<file path="src/rtl/display_scan_mux_pkg.sv">
// Shared constants and width helper for the display scan multiplexer slice.
// Package name is disp_pkg; all display files import it.
package disp_pkg;

  localparam int NIBBLE_W            = 4;
  localparam int MAX_DIGITS          = 8;
  localparam int DEFAULT_REFRESH_DIV = 50000;

  // Ceil-log2 width for a counter holding 0..n-1, never narrower than 1 bit.
  function automatic int cnt_width(input int n);
    int w;
    w = 1;
    while ((1 << w) < n) w++;
    return w;
  endfunction

endpackage

</file>
<file path="src/rtl/display_scan_mux_if.sv">
// Bus between the value producer and the display scan multiplexer.
// load is a single-cycle qualifier on value with no ready: the mux always accepts it.
interface display_scan_mux_if
  import disp_pkg::*;
#(
  parameter int NUM_DIGITS = 4
);

  logic [NIBBLE_W*NUM_DIGITS-1:0] value;
  logic                           load;
  logic                           pending;
  logic                           frame_start;
  logic [NIBBLE_W-1:0]            hex;
  logic [NUM_DIGITS-1:0]          digit_en;

  modport master (
    output value,
    output load,
    input  pending,
    input  frame_start,
    input  hex,
    input  digit_en
  );

  modport slave (
    input  value,
    input  load,
    output pending,
    output frame_start,
    output hex,
    output digit_en
  );

endinterface

</file>
<file path="src/rtl/display_scan_mux_prescaler.sv">
// Refresh prescaler: tick is high for one cycle out of every REFRESH_DIV.
// tick is decoded straight from the count register.
module refresh_prescaler
  import disp_pkg::*;
#(
  parameter int REFRESH_DIV = DEFAULT_REFRESH_DIV
) (
  input  logic clk,
  input  logic reset,
  output logic tick
);

  localparam int            CW   = cnt_width(REFRESH_DIV);
  localparam logic [CW-1:0] LAST = CW'(REFRESH_DIV - 1);

  logic [CW-1:0] cnt;

  assign tick = (cnt == LAST);

  always_ff @(posedge clk) begin
    if (reset) begin
      cnt <= '0;
    end else if (tick) begin
      cnt <= '0;
    end else begin
      cnt <= cnt + CW'(1);
    end
  end

endmodule

</file>
<file path="src/rtl/display_scan_mux.sv">
// Time-multiplexes a multi-digit hex value onto one seven-segment decoder.
// Optional leading-zero blanking: define DISPLAY_SCAN_MUX_ZERO_BLANK_EN.
module display_scan_mux
  import disp_pkg::*;
#(
  parameter int NUM_DIGITS  = 4,
  parameter int REFRESH_DIV = DEFAULT_REFRESH_DIV
) (
  input  logic               clk,
  input  logic               reset,
  display_scan_mux_if.slave  bus
);

  localparam int            IW       = cnt_width(NUM_DIGITS);
  localparam int            DW       = NIBBLE_W * NUM_DIGITS;
  localparam logic [IW-1:0] LAST_IDX = IW'(NUM_DIGITS - 1);

  logic          tick;
  logic          wrap;
  logic [IW-1:0] idx;
  logic [DW-1:0] shadow;
  logic [DW-1:0] disp;
  logic          pending_q;
  logic          frame_start_q;
  logic          blank;

  refresh_prescaler #(
    .REFRESH_DIV (REFRESH_DIV)
  ) u_prescaler (
    .clk   (clk),
    .reset (reset),
    .tick  (tick)
  );

  assign wrap = tick && (idx == LAST_IDX);

  always_ff @(posedge clk) begin
    if (reset) begin
      idx           <= '0;
      frame_start_q <= 1'b0;
    end else begin
      frame_start_q <= wrap;
      if (wrap) begin
        idx <= '0;
      end else if (tick) begin
        idx <= idx + IW'(1);
      end
    end
  end

  // A load in the commit cycle lands in shadow after the old shadow moves to
  // disp, so the later pending assignment keeps the new value queued.
  always_ff @(posedge clk) begin
    if (reset) begin
      shadow    <= '0;
      disp      <= '0;
      pending_q <= 1'b0;
    end else begin
      if (wrap && pending_q) begin
        disp      <= shadow;
        pending_q <= 1'b0;
      end
      if (bus.load) begin
        shadow    <= bus.value;
        pending_q <= 1'b1;
      end
    end
  end

  always_comb begin
    blank = 1'b0;
`ifdef DISPLAY_SCAN_MUX_ZERO_BLANK_EN
    if (idx != '0) begin
      blank = ((disp >> (int'(idx) * NIBBLE_W)) == '0);
    end
`endif
    bus.hex         = disp[int'(idx) * NIBBLE_W +: NIBBLE_W];
    bus.digit_en    = blank ? '0 : (NUM_DIGITS'(1) << idx);
    bus.pending     = pending_q;
    bus.frame_start = frame_start_q;
  end

endmodule

</file>
<file path="src/flat_wrapper.sv">
// flat-port wrapper written by rule: the top's interface ports become plain ports
module display_scan_mux_flat import disp_pkg::*;
#(
  parameter int NUM_DIGITS  = 4,
  parameter int REFRESH_DIV = DEFAULT_REFRESH_DIV
)
  (clk, reset, bus_value, bus_load, bus_pending, bus_frame_start, bus_hex, bus_digit_en);
  display_scan_mux_if #(.NUM_DIGITS(NUM_DIGITS)) bus_i ();
  input  logic clk;
  input  logic reset;
  input wire logic [$bits(bus_i.value)-1:0] bus_value;
  input wire logic [$bits(bus_i.load)-1:0] bus_load;
  output wire logic [$bits(bus_i.pending)-1:0] bus_pending;
  output wire logic [$bits(bus_i.frame_start)-1:0] bus_frame_start;
  output wire logic [$bits(bus_i.hex)-1:0] bus_hex;
  output wire logic [$bits(bus_i.digit_en)-1:0] bus_digit_en;
  assign bus_i.value = bus_value;
  assign bus_i.load = bus_load;
  assign bus_pending = bus_i.pending;
  assign bus_frame_start = bus_i.frame_start;
  assign bus_hex = bus_i.hex;
  assign bus_digit_en = bus_i.digit_en;
  display_scan_mux #(.NUM_DIGITS(NUM_DIGITS), .REFRESH_DIV(REFRESH_DIV)) u_core (.clk(clk), .reset(reset), .bus(bus_i));
endmodule
</file>
<file path="config.mk">
export PLATFORM = ihp-sg13g2
export DESIGN_NAME = display_scan_mux_flat
export DESIGN_NICKNAME = d
export VERILOG_FILES = /design/src/rtl/display_scan_mux_pkg.sv /design/src/rtl/display_scan_mux_if.sv /design/src/rtl/display_scan_mux_prescaler.sv /design/src/rtl/display_scan_mux.sv /design/src/flat_wrapper.sv
export SDC_FILE = /design/constraint.sdc
export NUM_CORES = 1
export LEC_CHECK = 0
export BUFFER_PORTS_ARGS = -buffer_cell sg13g2_buf_4
export CORE_ASPECT_RATIO = 0.6
export CORE_MARGIN = 18
export CORE_UTILIZATION = 45
export CTS_BUF_LIST = sg13g2_buf_8
export DETAILED_ROUTE_END_ITERATION = 8
export GPL_TIMING_DRIVEN = 0
export PLACE_DENSITY = 0.65
export SLEW_MARGIN = 25
export SYNTH_ARGS = -nofsm -noshare
export SYNTH_HDL_FRONTEND = slang
export SYNTH_SLANG_ARGS = --single-unit
</file>
<file path="constraint.sdc">
create_clock -name clk -period 2.5 [get_ports clk]
set_input_delay 0.25 -clock clk [delete_from_list [all_inputs] [get_ports clk]]
set_output_delay 0.25 -clock clk [all_outputs]
set_load 0.01 [all_outputs]
</file>
==> implementation parameters, run 1 <==
Parameter                              Value

Place
  Placer congestion estimate    0.494
  Cell total after placement    343
  Post-DP HPWL    6110 microns
  Number of buffers inserted by port buffering    27
  Post-DP Area    0.00553 sq mm

Clock network
  Sinks on the clock net    52
  Clock tree from TritonCTS    built
  Cts repair resizes    0
  CTS Root Cell    buf_8
  H-Tree Depth    3
  Latest clock arrival within the worst-skew pair    170 ps
  Number of setup buffers added after CTS    0
  Number of CTS-inserted buffers    9
  CTS max path bufs    2
  CTS hold repair buffers    0
  Clock transition time at the flip-flop clock pins of the worst setup and hold paths    30 ps

Setup path
  Data arrival time of the critical path    1990 ps
  Type of origin of the critical path    flop
  CP cell instances    buf_2, buf_1, nand2_1, nor4_2, buf_8, buf_1, mux2_1
  Required time at the worst-slack endpoint    2560 ps
  Largest fanout on the critical path    8
  Top cell family by delay on the critical path    buffers and inverters
  Cell mode on critical path    buf_1
  Longest individual stage delay on the worst path    510 ps
  Category of the most critical setup path    reg -> reg
  Endpoint type of the worst setup path    flop
  Slowest library cell on the worst path    nor4_2
  Count of buffering cells on the critical path with inverters included    4

Power
  Net switching power figure    0.248 mW
  Power density normalized to cell area    295 mW/mm^2
  Proportion of power drawn by the clock network    27.9%
  Design internal power    1.45 mW
  Proportion of power drawn by combinational gates    4.1%
  VDD IR max    3.77 mV
  Sw Share    14.6%
  Leakage power    282 nW
  Fraction of power consumed by sequential logic    68.0%

Route
  Drc violations    0
  Vias per Instance    5.21
  Total wire length after detailed routing    7740 microns
  Length of the first detailed-routing pass in iterations    4
  Avg WL per Cell    21.7 microns
  Number of DRC violations after detailed-routing iteration 0    83
  Routed Antenna Nets    0
  Via count    1854

Die
  Well-tap cell count    0
  Horizontal die dimension    168 microns
  Initial Utilization    47.1%
  Total Die Area    0.0192 sq mm
  Height of the die    115 microns
  Standard-cell row count    20
  Standard cell core area    0.00991 sq mm
  I/O pin cnt    29

Global route
  First-pass GRT wire length    12600 microns
  Number of antenna violations at the first check in global routing    0
  Remaining global-route overflow    0
  All-layer global routing usage    5.98%
  Via count of the first global-routing pass    2057
  Maximum number of pins on one net before global-route repair    9

STA
  Number of max-fanout violations in the final report    0
  Slew at the pin closest to its max-slew limit    552 ps
  Final clock skew    2.64 ps
  Setup violation total in the final timing report    0
  Final Hold Viols    0
  Part of the cycle the worst path needs    77.2%
  Max Clock Freq    518 MHz
  Shortest clock period the worst path allows after layout    1930 ps
  Relative slew slack    78.0%
  Unrepaired setup endpoints after global routing    no
  Pins Over Slew Limit    0
  Accumulated negative setup slack    0 ps

Yosys
  Most used flip-flop cell after synthesis    dfrbpq_1
  Number of warnings printed during yosys synthesis    1
  Yosys top cell area share    54.5%
  Cell type contributing the most total cell area after synthesis    dfrbpq_1
  Largest family of logic cells by synthesized area    simple AND/OR/NAND/NOR gates
  Multiplexer share of the synthesized area    10.1%
  Flip-flop and latch count after synthesis    52
  Number of cells produced by synthesis    252
  Area of the mapped netlist    0.00467 sq mm
  Fraction of synthesized cell area in xor and xnor cells    4.04%
  Share of the synthesized area in compound gates (AO/OA/AOI/OAI)    4.74%
  Top cells by area, synth    dfrbpq_1 55%, nor2b_1 6.8%, mux2_1 4.3%
  Register area share after synthesis    54.5%
  Area share of and/or/nand/nor cells after synthesis    23.2%
  Number of library cell types mapped by synthesis    28
  Avg Inst Size Synth    18.5 sq um

Cells and area
  Highest-count cells in the layout ignoring fill and taps    52 x dfrbpq_1, 52 x tiehi, 35 x nor2b_1
  Count of nets after finishing    373
  Fraction of layout instances using a drive strength above 1    13.2%
  Post-route core utilization    58.2%
  Non-filler instance count after layout    356
  Filler Cells Inserted    544
  Area taken by multi-input logic gates    0.00196 sq mm
  Final antenna diode count    0
  Cell area after layout    0.00576 sq mm
  Area Growth Syn to Fin    23.3%
  Storage element area    0.00255 sq mm

Flow run
  Max-cap violation count    0

Min path
  Worst hold-check path type    in -> reg

Status
  Outcome    finished clean
## worst paths after layout
kind,start,to,slack (ps),depth (start not counted)
hold / removal,bus_value[0],u_core.shadow[0],250,3
setup reg to reg,u_core.idx[0],u_core.disp[11],570,7
hold reg to reg,u_core.shadow[1],u_core.shadow[1],310,2
setup / recovery,u_core.idx[0],u_core.disp[11],570,7
## logic make-up (layout without fill, tap and decap cells)
| group | count (synthesis) | count (layout) |
|---|---|---|
| other | 1 | 52 |
| AND/OR/NAND/NOR | 121 | 121 |
| buffers and inverters | 20 | 73 |
| XOR/XNOR | 13 | 13 |
| multiplexers | 21 | 21 |
| flip-flops | 52 | 52 |
| AO/OA/AOI/OAI | 24 | 24 |
## Yosys cell counts (2+ instances only)
cell type / count
nor2_1: 21
nand2b_1: 16
o21ai_1: 4
nor4_1: 6
xnor2_1: 8
and2_1: 2
a21oi_1: 19
xor2_1: 5
nand4_1: 7
mux2_2: 6
nand2_1: 20
nor2b_1: 35
inv_1: 6
nand3_1: 7
mux2_1: 11
buf_1: 12
mux4_1: 4
dfrbpq_1: 52
nor3_1: 2
## power by group through the flow
stage	registers, mW	clock network (mW)	logic [mW]
finish	1.15	0.473	0.0703
global route	1.16	0.517	0.0799
CTS	1.15	0.486	0.0706
detailed placement	1.17	0	0.0704
global placement	1.17	0	0.0658
floorplan	1.16	0	0.0409
## final cells by class
class | count | share of cell area [%]
buffer | 14 | 2.08
clock buffer | 9 | 3.69
clock inverter | 4 | 0.378
inverter | 6 | 0.567
multi-input combinational | 179 | 34.1
sequential | 52 | 44.2
tie | 52 | 6.55
timing repair buffer | 40 | 8.44
## through the flow
stage,setup slack (ps),power (mW),hold slack (ps)
3_5_place_dp,555,1.24,299
4_1_cts,538,1.71,238
5_1_grt,390,1.75,238
2_1_floorplan,1120,1.20,281
6_report,571,1.70,247
3_3_place_gp,856,1.23,293
## flip-flops by register name (all words and copies together) (netlist names)
register	count
u_core.disp	16
u_core.u_prescaler.cnt	16
u_core.bus.frame_start	1
u_core.idx	2
u_core.bus.pending	1
u_core.shadow	16
## worst min-delay path, cell delays in order
cell	delay, ps
buf_4	60
nand2_1	30
a21oi_1	50
## metal layers
layer / track usage, % / wire [microns] / up-vias
Metal3: 11.1 / 4090 / 18
Metal5: 0 / 0 / -
Metal1: - / - / 1045
Metal2: 13.0 / 3590 / 791
Metal4: 0 / 64 / 0
Note: power is estimated with default switching activity, not from simulation.
==> run 2, diff against run 1 <==
- clock period: 2.5 -> 1.8 ns (I/O delays scaled with it)
==> run 2 against run 1 <==
Critical path depth stayed put. Cell area is 0.13% higher. Combinational power is 39% higher. Maximum frequency is 22% higher. Register-to-register slack worse by 350 ps. Critical endpoint unchanged. Largest power group unchanged. Highest routed layer unchanged.
==> implementation parameters, run 2 (synthesis results as in run 1) <==
Parameter                              Value

STA
  Number of max-fanout violations in the final report    0 (unchanged)
  Pins Over Slew Limit    0 (unchanged)
  Relative slew slack    85.9% (was 78.0%)
  Accumulated negative setup slack    0 ps (unchanged)
  Setup violation total in the final timing report    0 (unchanged)
  Max Clock Freq    634 MHz (was 518 MHz)
  Final clock skew    5.09 ps (was 2.64 ps)
  Shortest clock period the worst path allows after layout    1580 ps (was 1930 ps)
  Slew at the pin closest to its max-slew limit    354 ps (was 552 ps)
  Unrepaired setup endpoints after global routing    no (unchanged)
  Final Hold Viols    0 (unchanged)
  Part of the cycle the worst path needs    87.6% (was 77.2%)

Setup path
  CP cell instances    buf_2, buf_1, nand2_1, nor4_2, buf_8, buf_1, mux2_1 (unchanged)
  Largest fanout on the critical path    8 (unchanged)
  Slack of the worst reg-to-reg path    220 ps (was 570 ps)
  Type of origin of the critical path    flop (unchanged)
  Slowest library cell on the worst path    buf_1 (was nor4_2)
  Longest individual stage delay on the worst path    220 ps (was 510 ps)
  Required time at the worst-slack endpoint    1860 ps (was 2560 ps)
  Startpoint of the most critical register-to-register path    u_core.idx[0] (unchanged)
  Worst-case reg-to-reg path depth    7 (unchanged)
  Endpoint type of the worst setup path    flop (unchanged)
  Reg-to-reg critical path endpoint    u_core.disp[11] (unchanged)
  Category of the most critical setup path    reg -> reg (unchanged)
  Data arrival time of the critical path    1630 ps (was 1990 ps)
  Cell mode on critical path    buf_1 (unchanged)

Clock network
  H-Tree Depth    3 (unchanged)
  Number of setup buffers added after CTS    1 (was 0)
  Number of CTS-inserted buffers    9 (unchanged)
  Clock transition time at the flip-flop clock pins of the worst setup and hold paths    30 ps (about the same)
  Cts repair resizes    0 (unchanged)
  CTS Root Cell    buf_8 (unchanged)
  Latest clock arrival within the worst-skew pair    180 ps (was 170 ps)
  CTS hold repair buffers    0 (unchanged)
  Clock tree from TritonCTS    built (unchanged)
  CTS max path bufs    2 (unchanged)
  Sinks on the clock net    52 (unchanged)

Status
  Outcome    finished clean (unchanged)

Power
  Net switching power figure    0.349 mW (was 0.248 mW)
  Proportion of power drawn by the clock network    28.0% (was 27.9%)
  Proportion of power drawn by combinational gates    4.1% (about the same)
  Power density normalized to cell area    410 mW/mm^2 (was 295 mW/mm^2)
  Total Power Consumption    2.36 mW (was 1.70 mW)
  Leakage power    282 nW (about the same)
  VDD IR max    5.30 mV (was 3.77 mV)
  Design internal power    2.01 mW (was 1.45 mW)
  Sw Share    14.8% (was 14.6%)
  Fraction of power consumed by sequential logic    67.8% (was 68.0%)

Die
  Initial Utilization    47.1% (unchanged)
  Total Die Area    0.0192 sq mm (unchanged)
  Height of the die    115 microns (unchanged)
  I/O pin cnt    29 (unchanged)
  Standard cell core area    0.00991 sq mm (unchanged)
  Standard-cell row count    20 (unchanged)
  Horizontal die dimension    168 microns (unchanged)
  Well-tap cell count    0 (unchanged)

Min path
  Worst hold path cell count    3 (unchanged)
  Hold Path End    u_core.shadow[0] (unchanged)
  Worst hold-check path type    in -> reg (unchanged)
  Startpoint of the tightest hold check path    bus_value[0] (unchanged)

Cells and area
  Final antenna diode count    0 (unchanged)
  Biggest regs    u_core.disp x16, u_core.shadow x16, u_core.u_prescaler.cnt x16 (unchanged)
  Area Growth Syn to Fin    23.5% (was 23.3%)
  Cell area after layout    0.00577 sq mm (was 0.00576 sq mm)
  Fraction of layout instances using a drive strength above 1    13.2% (about the same)
  Post-route core utilization    58.2% (about the same)
  Count of nets after finishing    374 (was 373)
  Highest-count cells in the layout ignoring fill and taps    52 x dfrbpq_1, 52 x tiehi, 35 x nor2b_1 (unchanged)

Route
  Vias per Instance    5.22 (was 5.21)
  Number of DRC violations after detailed-routing iteration 0    53 (was 83)
  Sum of routed wire segments on Metal2    3610 microns (was 3590 microns)
  Sum of Metal4 wire segment lengths after detailed routing    63 microns (was 64 microns)
  Via count    1863 (was 1854)
  Amount of wire on Metal3 after detailed routing    4110 microns (was 4090 microns)
  Routed Antenna Nets    0 (unchanged)
  Top Metal Used    Metal4 (unchanged)
  Length of the first detailed-routing pass in iterations    4 (unchanged)
  Avg WL per Cell    21.8 microns (was 21.7 microns)
  Total wire length after detailed routing    7780 microns (was 7740 microns)
  Drc violations    0 (unchanged)

Global route
  Number of antenna violations at the first check in global routing    0 (unchanged)
  Remaining global-route overflow    0 (unchanged)
  First-pass GRT wire length    12700 microns (was 12600 microns)
  Via count of the first global-routing pass    2060 (was 2057)
  All-layer global routing usage    6.05% (was 5.98%)
  Maximum number of pins on one net before global-route repair    9 (unchanged)

Place
  Post-DP HPWL    6110 microns (unchanged)
  Number of buffers inserted by port buffering    27 (unchanged)
  Placer congestion estimate    0.494 (unchanged)
  Post-DP Area    0.00553 sq mm (unchanged)

Flow run
  Max-cap violation count    0 (unchanged)
[run 2: changes by cell type in the layout (fill, tap and decap cells not counted), sizes merged]
cell and change:
buf +1
[run 2: final cells by class]
class                           count  area [sq um]
Fill cell                         542          4140
Sequential cell                    52          2550
Multi-Input combinational cell    179          1960
Timing Repair Buffer               41           494
Tie cell                           52           377
Clock buffer                        9           212
Buffer                             14           120
Inverter                            6          32.7
Clock inverter                      4          21.8
[run 2: worst max-delay path: cells and delay by family, from the launching register on]
family,cells,cell delay (ps)
buffers and inverters,4,670
flip-flops,1,170
multiplexers,1,210
AND/OR/NAND/NOR,2,410
[run 2: how the worst max path moves through the flow]
stage	slack [ps]	endpoint	start	cells past startpoint
floorplan	420	u_core.disp[2]	u_core.u_prescaler.cnt[0]	5
global placement	160	u_core.disp[6]	u_core.u_prescaler.cnt[0]	5
detailed placement	-150	u_core.disp[11]	u_core.idx[0]	7
CTS	200	u_core.disp[11]	u_core.idx[0]	7
global route	70	u_core.disp[7]	u_core.idx[0]	7
finish	220	u_core.disp[11]	u_core.idx[0]	7
[run 2: power groups by stage]
stage / logic (mW) / clock network [mW] / registers [mW]
final: 0.0978 / 0.662 / 1.60
after global routing: 0.111 / 0.724 / 1.60
after CTS: 0.0980 / 0.675 / 1.60
after detailed placement: 0.0977 / 0 / 1.62
after global placement: 0.0913 / 0 / 1.62
after floorplan: 0.0567 / 0 / 1.61
[run 2: stage by stage]
stage	worst slack, ps	instances	hold slack (ps)
6_report	222	357	178
5_1_grt	65.1	357	160
4_1_cts	205	357	168
3_5_place_dp	-145	343	299
3_3_place_gp	156	330	293
2_1_floorplan	423	303	281
[run 2: metal layers]
| metal | global-route usage, % | up-vias |
|---|---|---|
| Metal4 | 0 | 0 |
| Metal2 | 13.1 | 794 |
| Metal3 | 11.3 | 19 |
| Metal1 | - | 1050 |
| Metal5 | 0 | - |
==> run 3, diff against run 2 <==
- CORE_ASPECT_RATIO: 0.6 -> 1.5
==> run 3 against run 2 <==
Sequential power about the same. Via count grew 5.4%. Critical path depth unchanged. Clock-buffer cell count did not move. Non-clock buffer count unchanged. Utilization fell by 0.47 points. Setup slack got worse by 93 ps. Cell area did not move. Maximum frequency decreased by 5.6%. Sequential cell count unchanged. Combinational power increased by 4%.
==> implementation parameters, run 3 (synthesis results as in run 1) <==
Parameter                              Value

Status
  Outcome    finished clean (unchanged)

Cells and area
  Count of nets after finishing    374 (unchanged)
  Highest-count cells in the layout ignoring fill and taps    52 x dfrbpq_1, 52 x tiehi, 35 x nor2b_1 (unchanged)
  Cell area after layout    0.00577 sq mm (unchanged)
  Biggest regs    u_core.disp x16, u_core.shadow x16, u_core.u_prescaler.cnt x16 (unchanged)
  Fraction of layout instances using a drive strength above 1    13.2% (unchanged)
  Non-filler instance count after layout    357 (unchanged)
  Final antenna diode count    0 (unchanged)
  Area Growth Syn to Fin    23.5% (unchanged)

Die
  Standard cell core area    0.00999 sq mm (was 0.00991 sq mm)
  Well-tap cell count    0 (unchanged)
  Horizontal die dimension    119 microns (was 168 microns)
  Initial Utilization    46.8% (was 47.1%)
  I/O pin cnt    29 (unchanged)
  Total Die Area    0.0192 sq mm (about the same)
  Standard-cell row count    32 (was 20)
  Height of the die    161 microns (was 115 microns)

STA
  Setup violation total in the final timing report    0 (unchanged)
  Worst hold slack after final layout    180 ps (was 178 ps)
  Part of the cycle the worst path needs    92.8% (was 87.6%)
  Relative slew slack    87.2% (was 85.9%)
  Slew at the pin closest to its max-slew limit    320 ps (was 354 ps)
  Final clock skew    2.72 ps (was 5.09 ps)
  Final Hold Viols    0 (unchanged)
  Number of max-fanout violations in the final report    0 (unchanged)
  Unrepaired setup endpoints after global routing    no (unchanged)
  Shortest clock period the worst path allows after layout    1670 ps (was 1580 ps)
  Pins Over Slew Limit    0 (unchanged)
  Max Clock Freq    598 MHz (was 634 MHz)

Clock network
  Number of CTS-inserted buffers    9 (unchanged)
  CTS max path bufs    2 (unchanged)
  CTS Root Cell    buf_8 (unchanged)
  Sinks on the clock net    52 (unchanged)
  Latest clock arrival within the worst-skew pair    170 ps (was 180 ps)
  Clock transition time at the flip-flop clock pins of the worst setup and hold paths    30 ps (about the same)
  Cts repair resizes    0 (unchanged)
  H-Tree Depth    3 (unchanged)
  CTS hold repair buffers    0 (unchanged)
  Clock tree from TritonCTS    built (unchanged)

Power
  Fraction of power consumed by sequential logic    67.6% (was 67.8%)
  Proportion of power drawn by the clock network    28.0% (about the same)
  Net switching power figure    0.353 mW (was 0.349 mW)
  Power density normalized to cell area    411 mW/mm^2 (was 410 mW/mm^2)
  Sw Share    14.9% (was 14.8%)
  Design internal power    2.01 mW (about the same)
  Proportion of power drawn by combinational gates    4.3% (was 4.1%)
  Leakage power    288 nW (was 282 nW)
  VDD IR max    1.81 mV (was 5.30 mV)

Setup path
  Required time at the worst-slack endpoint    1860 ps (about the same)
  Endpoint type of the worst setup path    flop (unchanged)
  Data arrival time of the critical path    1730 ps (was 1630 ps)
  Type of origin of the critical path    flop (unchanged)
  Largest fanout on the critical path    8 (unchanged)
  Category of the most critical setup path    reg -> reg (unchanged)
  Cell mode on critical path    buf_1 (unchanged)
  Longest individual stage delay on the worst path    240 ps (was 220 ps)
  Slowest library cell on the worst path    buf_1 (unchanged)
  CP cell instances    buf_2, buf_1, nand2_1, nor4_2, buf_8, buf_1, mux2_1 (unchanged)

Place
  Cell total after placement    343 (unchanged)
  Post-DP Area    0.00553 sq mm (unchanged)
  Placer congestion estimate    0.461 (was 0.494)
  Post-DP HPWL    6490 microns (was 6110 microns)
  Number of buffers inserted by port buffering    27 (unchanged)

Route
  Avg WL per Cell    23.0 microns (was 21.8 microns)
  Via count    1963 (was 1863)
  Sum of routed wire segments on Metal2    4970 microns (was 3610 microns)
  Total wire length after detailed routing    8210 microns (was 7780 microns)
  Routed Antenna Nets    0 (unchanged)
  Sum of Metal4 wire segment lengths after detailed routing    296 microns (was 63 microns)
  Vias per Instance    5.50 (was 5.22)
  Drc violations    0 (unchanged)
  Amount of wire on Metal3 after detailed routing    2950 microns (was 4110 microns)
  Length of the first detailed-routing pass in iterations    4 (unchanged)
  Number of DRC violations after detailed-routing iteration 0    119 (was 53)

Global route
  All-layer global routing usage    6.36% (was 6.05%)
  Number of antenna violations at the first check in global routing    0 (unchanged)
  Maximum number of pins on one net before global-route repair    9 (unchanged)
  Via count of the first global-routing pass    1990 (was 2060)
  Remaining global-route overflow    0 (unchanged)
  First-pass GRT wire length    13100 microns (was 12700 microns)

Flow run
  Max-cap violation count    0 (unchanged)

Min path
  Worst hold-check path type    in -> reg (unchanged)
[run 3: cell counts in the layout (fill, tap and decap cells not counted)]
Identical to the previous run, type by type.
[run 3: metrics by stage]
stage,total power [mW],utilization (%),TNS (ps),setup slack [ps]
finish,2.37,57.8,0,129
detailed placement,1.72,55.3,-1590,-204
CTS,2.38,57.8,0,118
global placement,1.71,54.4,0,130
floorplan,1.67,-,0,423
global route,2.44,57.8,0,23.0
[run 3: per-layer routing]
layer / global-route usage, % / part of all wire, % / vias up
Metal1: - / - / 1055
Metal2: 18.1 / 60 / 858
Metal3: 8.45 / 36 / 50
Metal4: 0 / 3.6 / 0
Metal5: 0 / 0 / -
[run 3: cell type report]
type	count	area (sq um)
Timing Repair Buffer	41	494
Fill cell	557	4220
Multi-Input combinational cell	179	1960
Buffer	14	120
Clock buffer	9	212
Tie cell	52	377
Inverter	6	32.7
Clock inverter	4	21.8
Sequential cell	52	2550
[run 3: path summary, 6_finish.rpt]
| check | startpoint | to | slack, ps | cells after the start |
|---|---|---|---|---|
| setup / recovery | u_core.idx[0] | u_core.disp[8] | 130 | 7 |
| hold / removal | bus_value[1] | u_core.shadow[1] | 180 | 3 |
| setup reg to reg | u_core.idx[0] | u_core.disp[8] | 130 | 7 |
| hold reg to reg | u_core.shadow[10] | u_core.shadow[10] | 300 | 2 |
[run 3: what timing repair did]
action,in CTS,in global routing
endpoints found under the setup margin,8,0
setup buffers,1,0
endpoints found under the hold margin,0,0
[run 3: critical path, delay by kind of cell, from the launching register on]
family | cells | cell delay (ps)
AND/OR/NAND/NOR | 2 | 460
buffers and inverters | 4 | 710
multiplexers | 1 | 210
flip-flops | 1 | 170
[run 3: power groups by stage]
stage | Sequential, mW | Combinational (mW) | Clock [mW]
6_report | 1.60 | 0.102 | 0.664
5_1_grt | 1.60 | 0.115 | 0.727
4_1_cts | 1.60 | 0.102 | 0.678
3_5_place_dp | 1.62 | 0.101 | 0
3_3_place_gp | 1.62 | 0.0928 | 0
2_1_floorplan | 1.61 | 0.0567 | 0
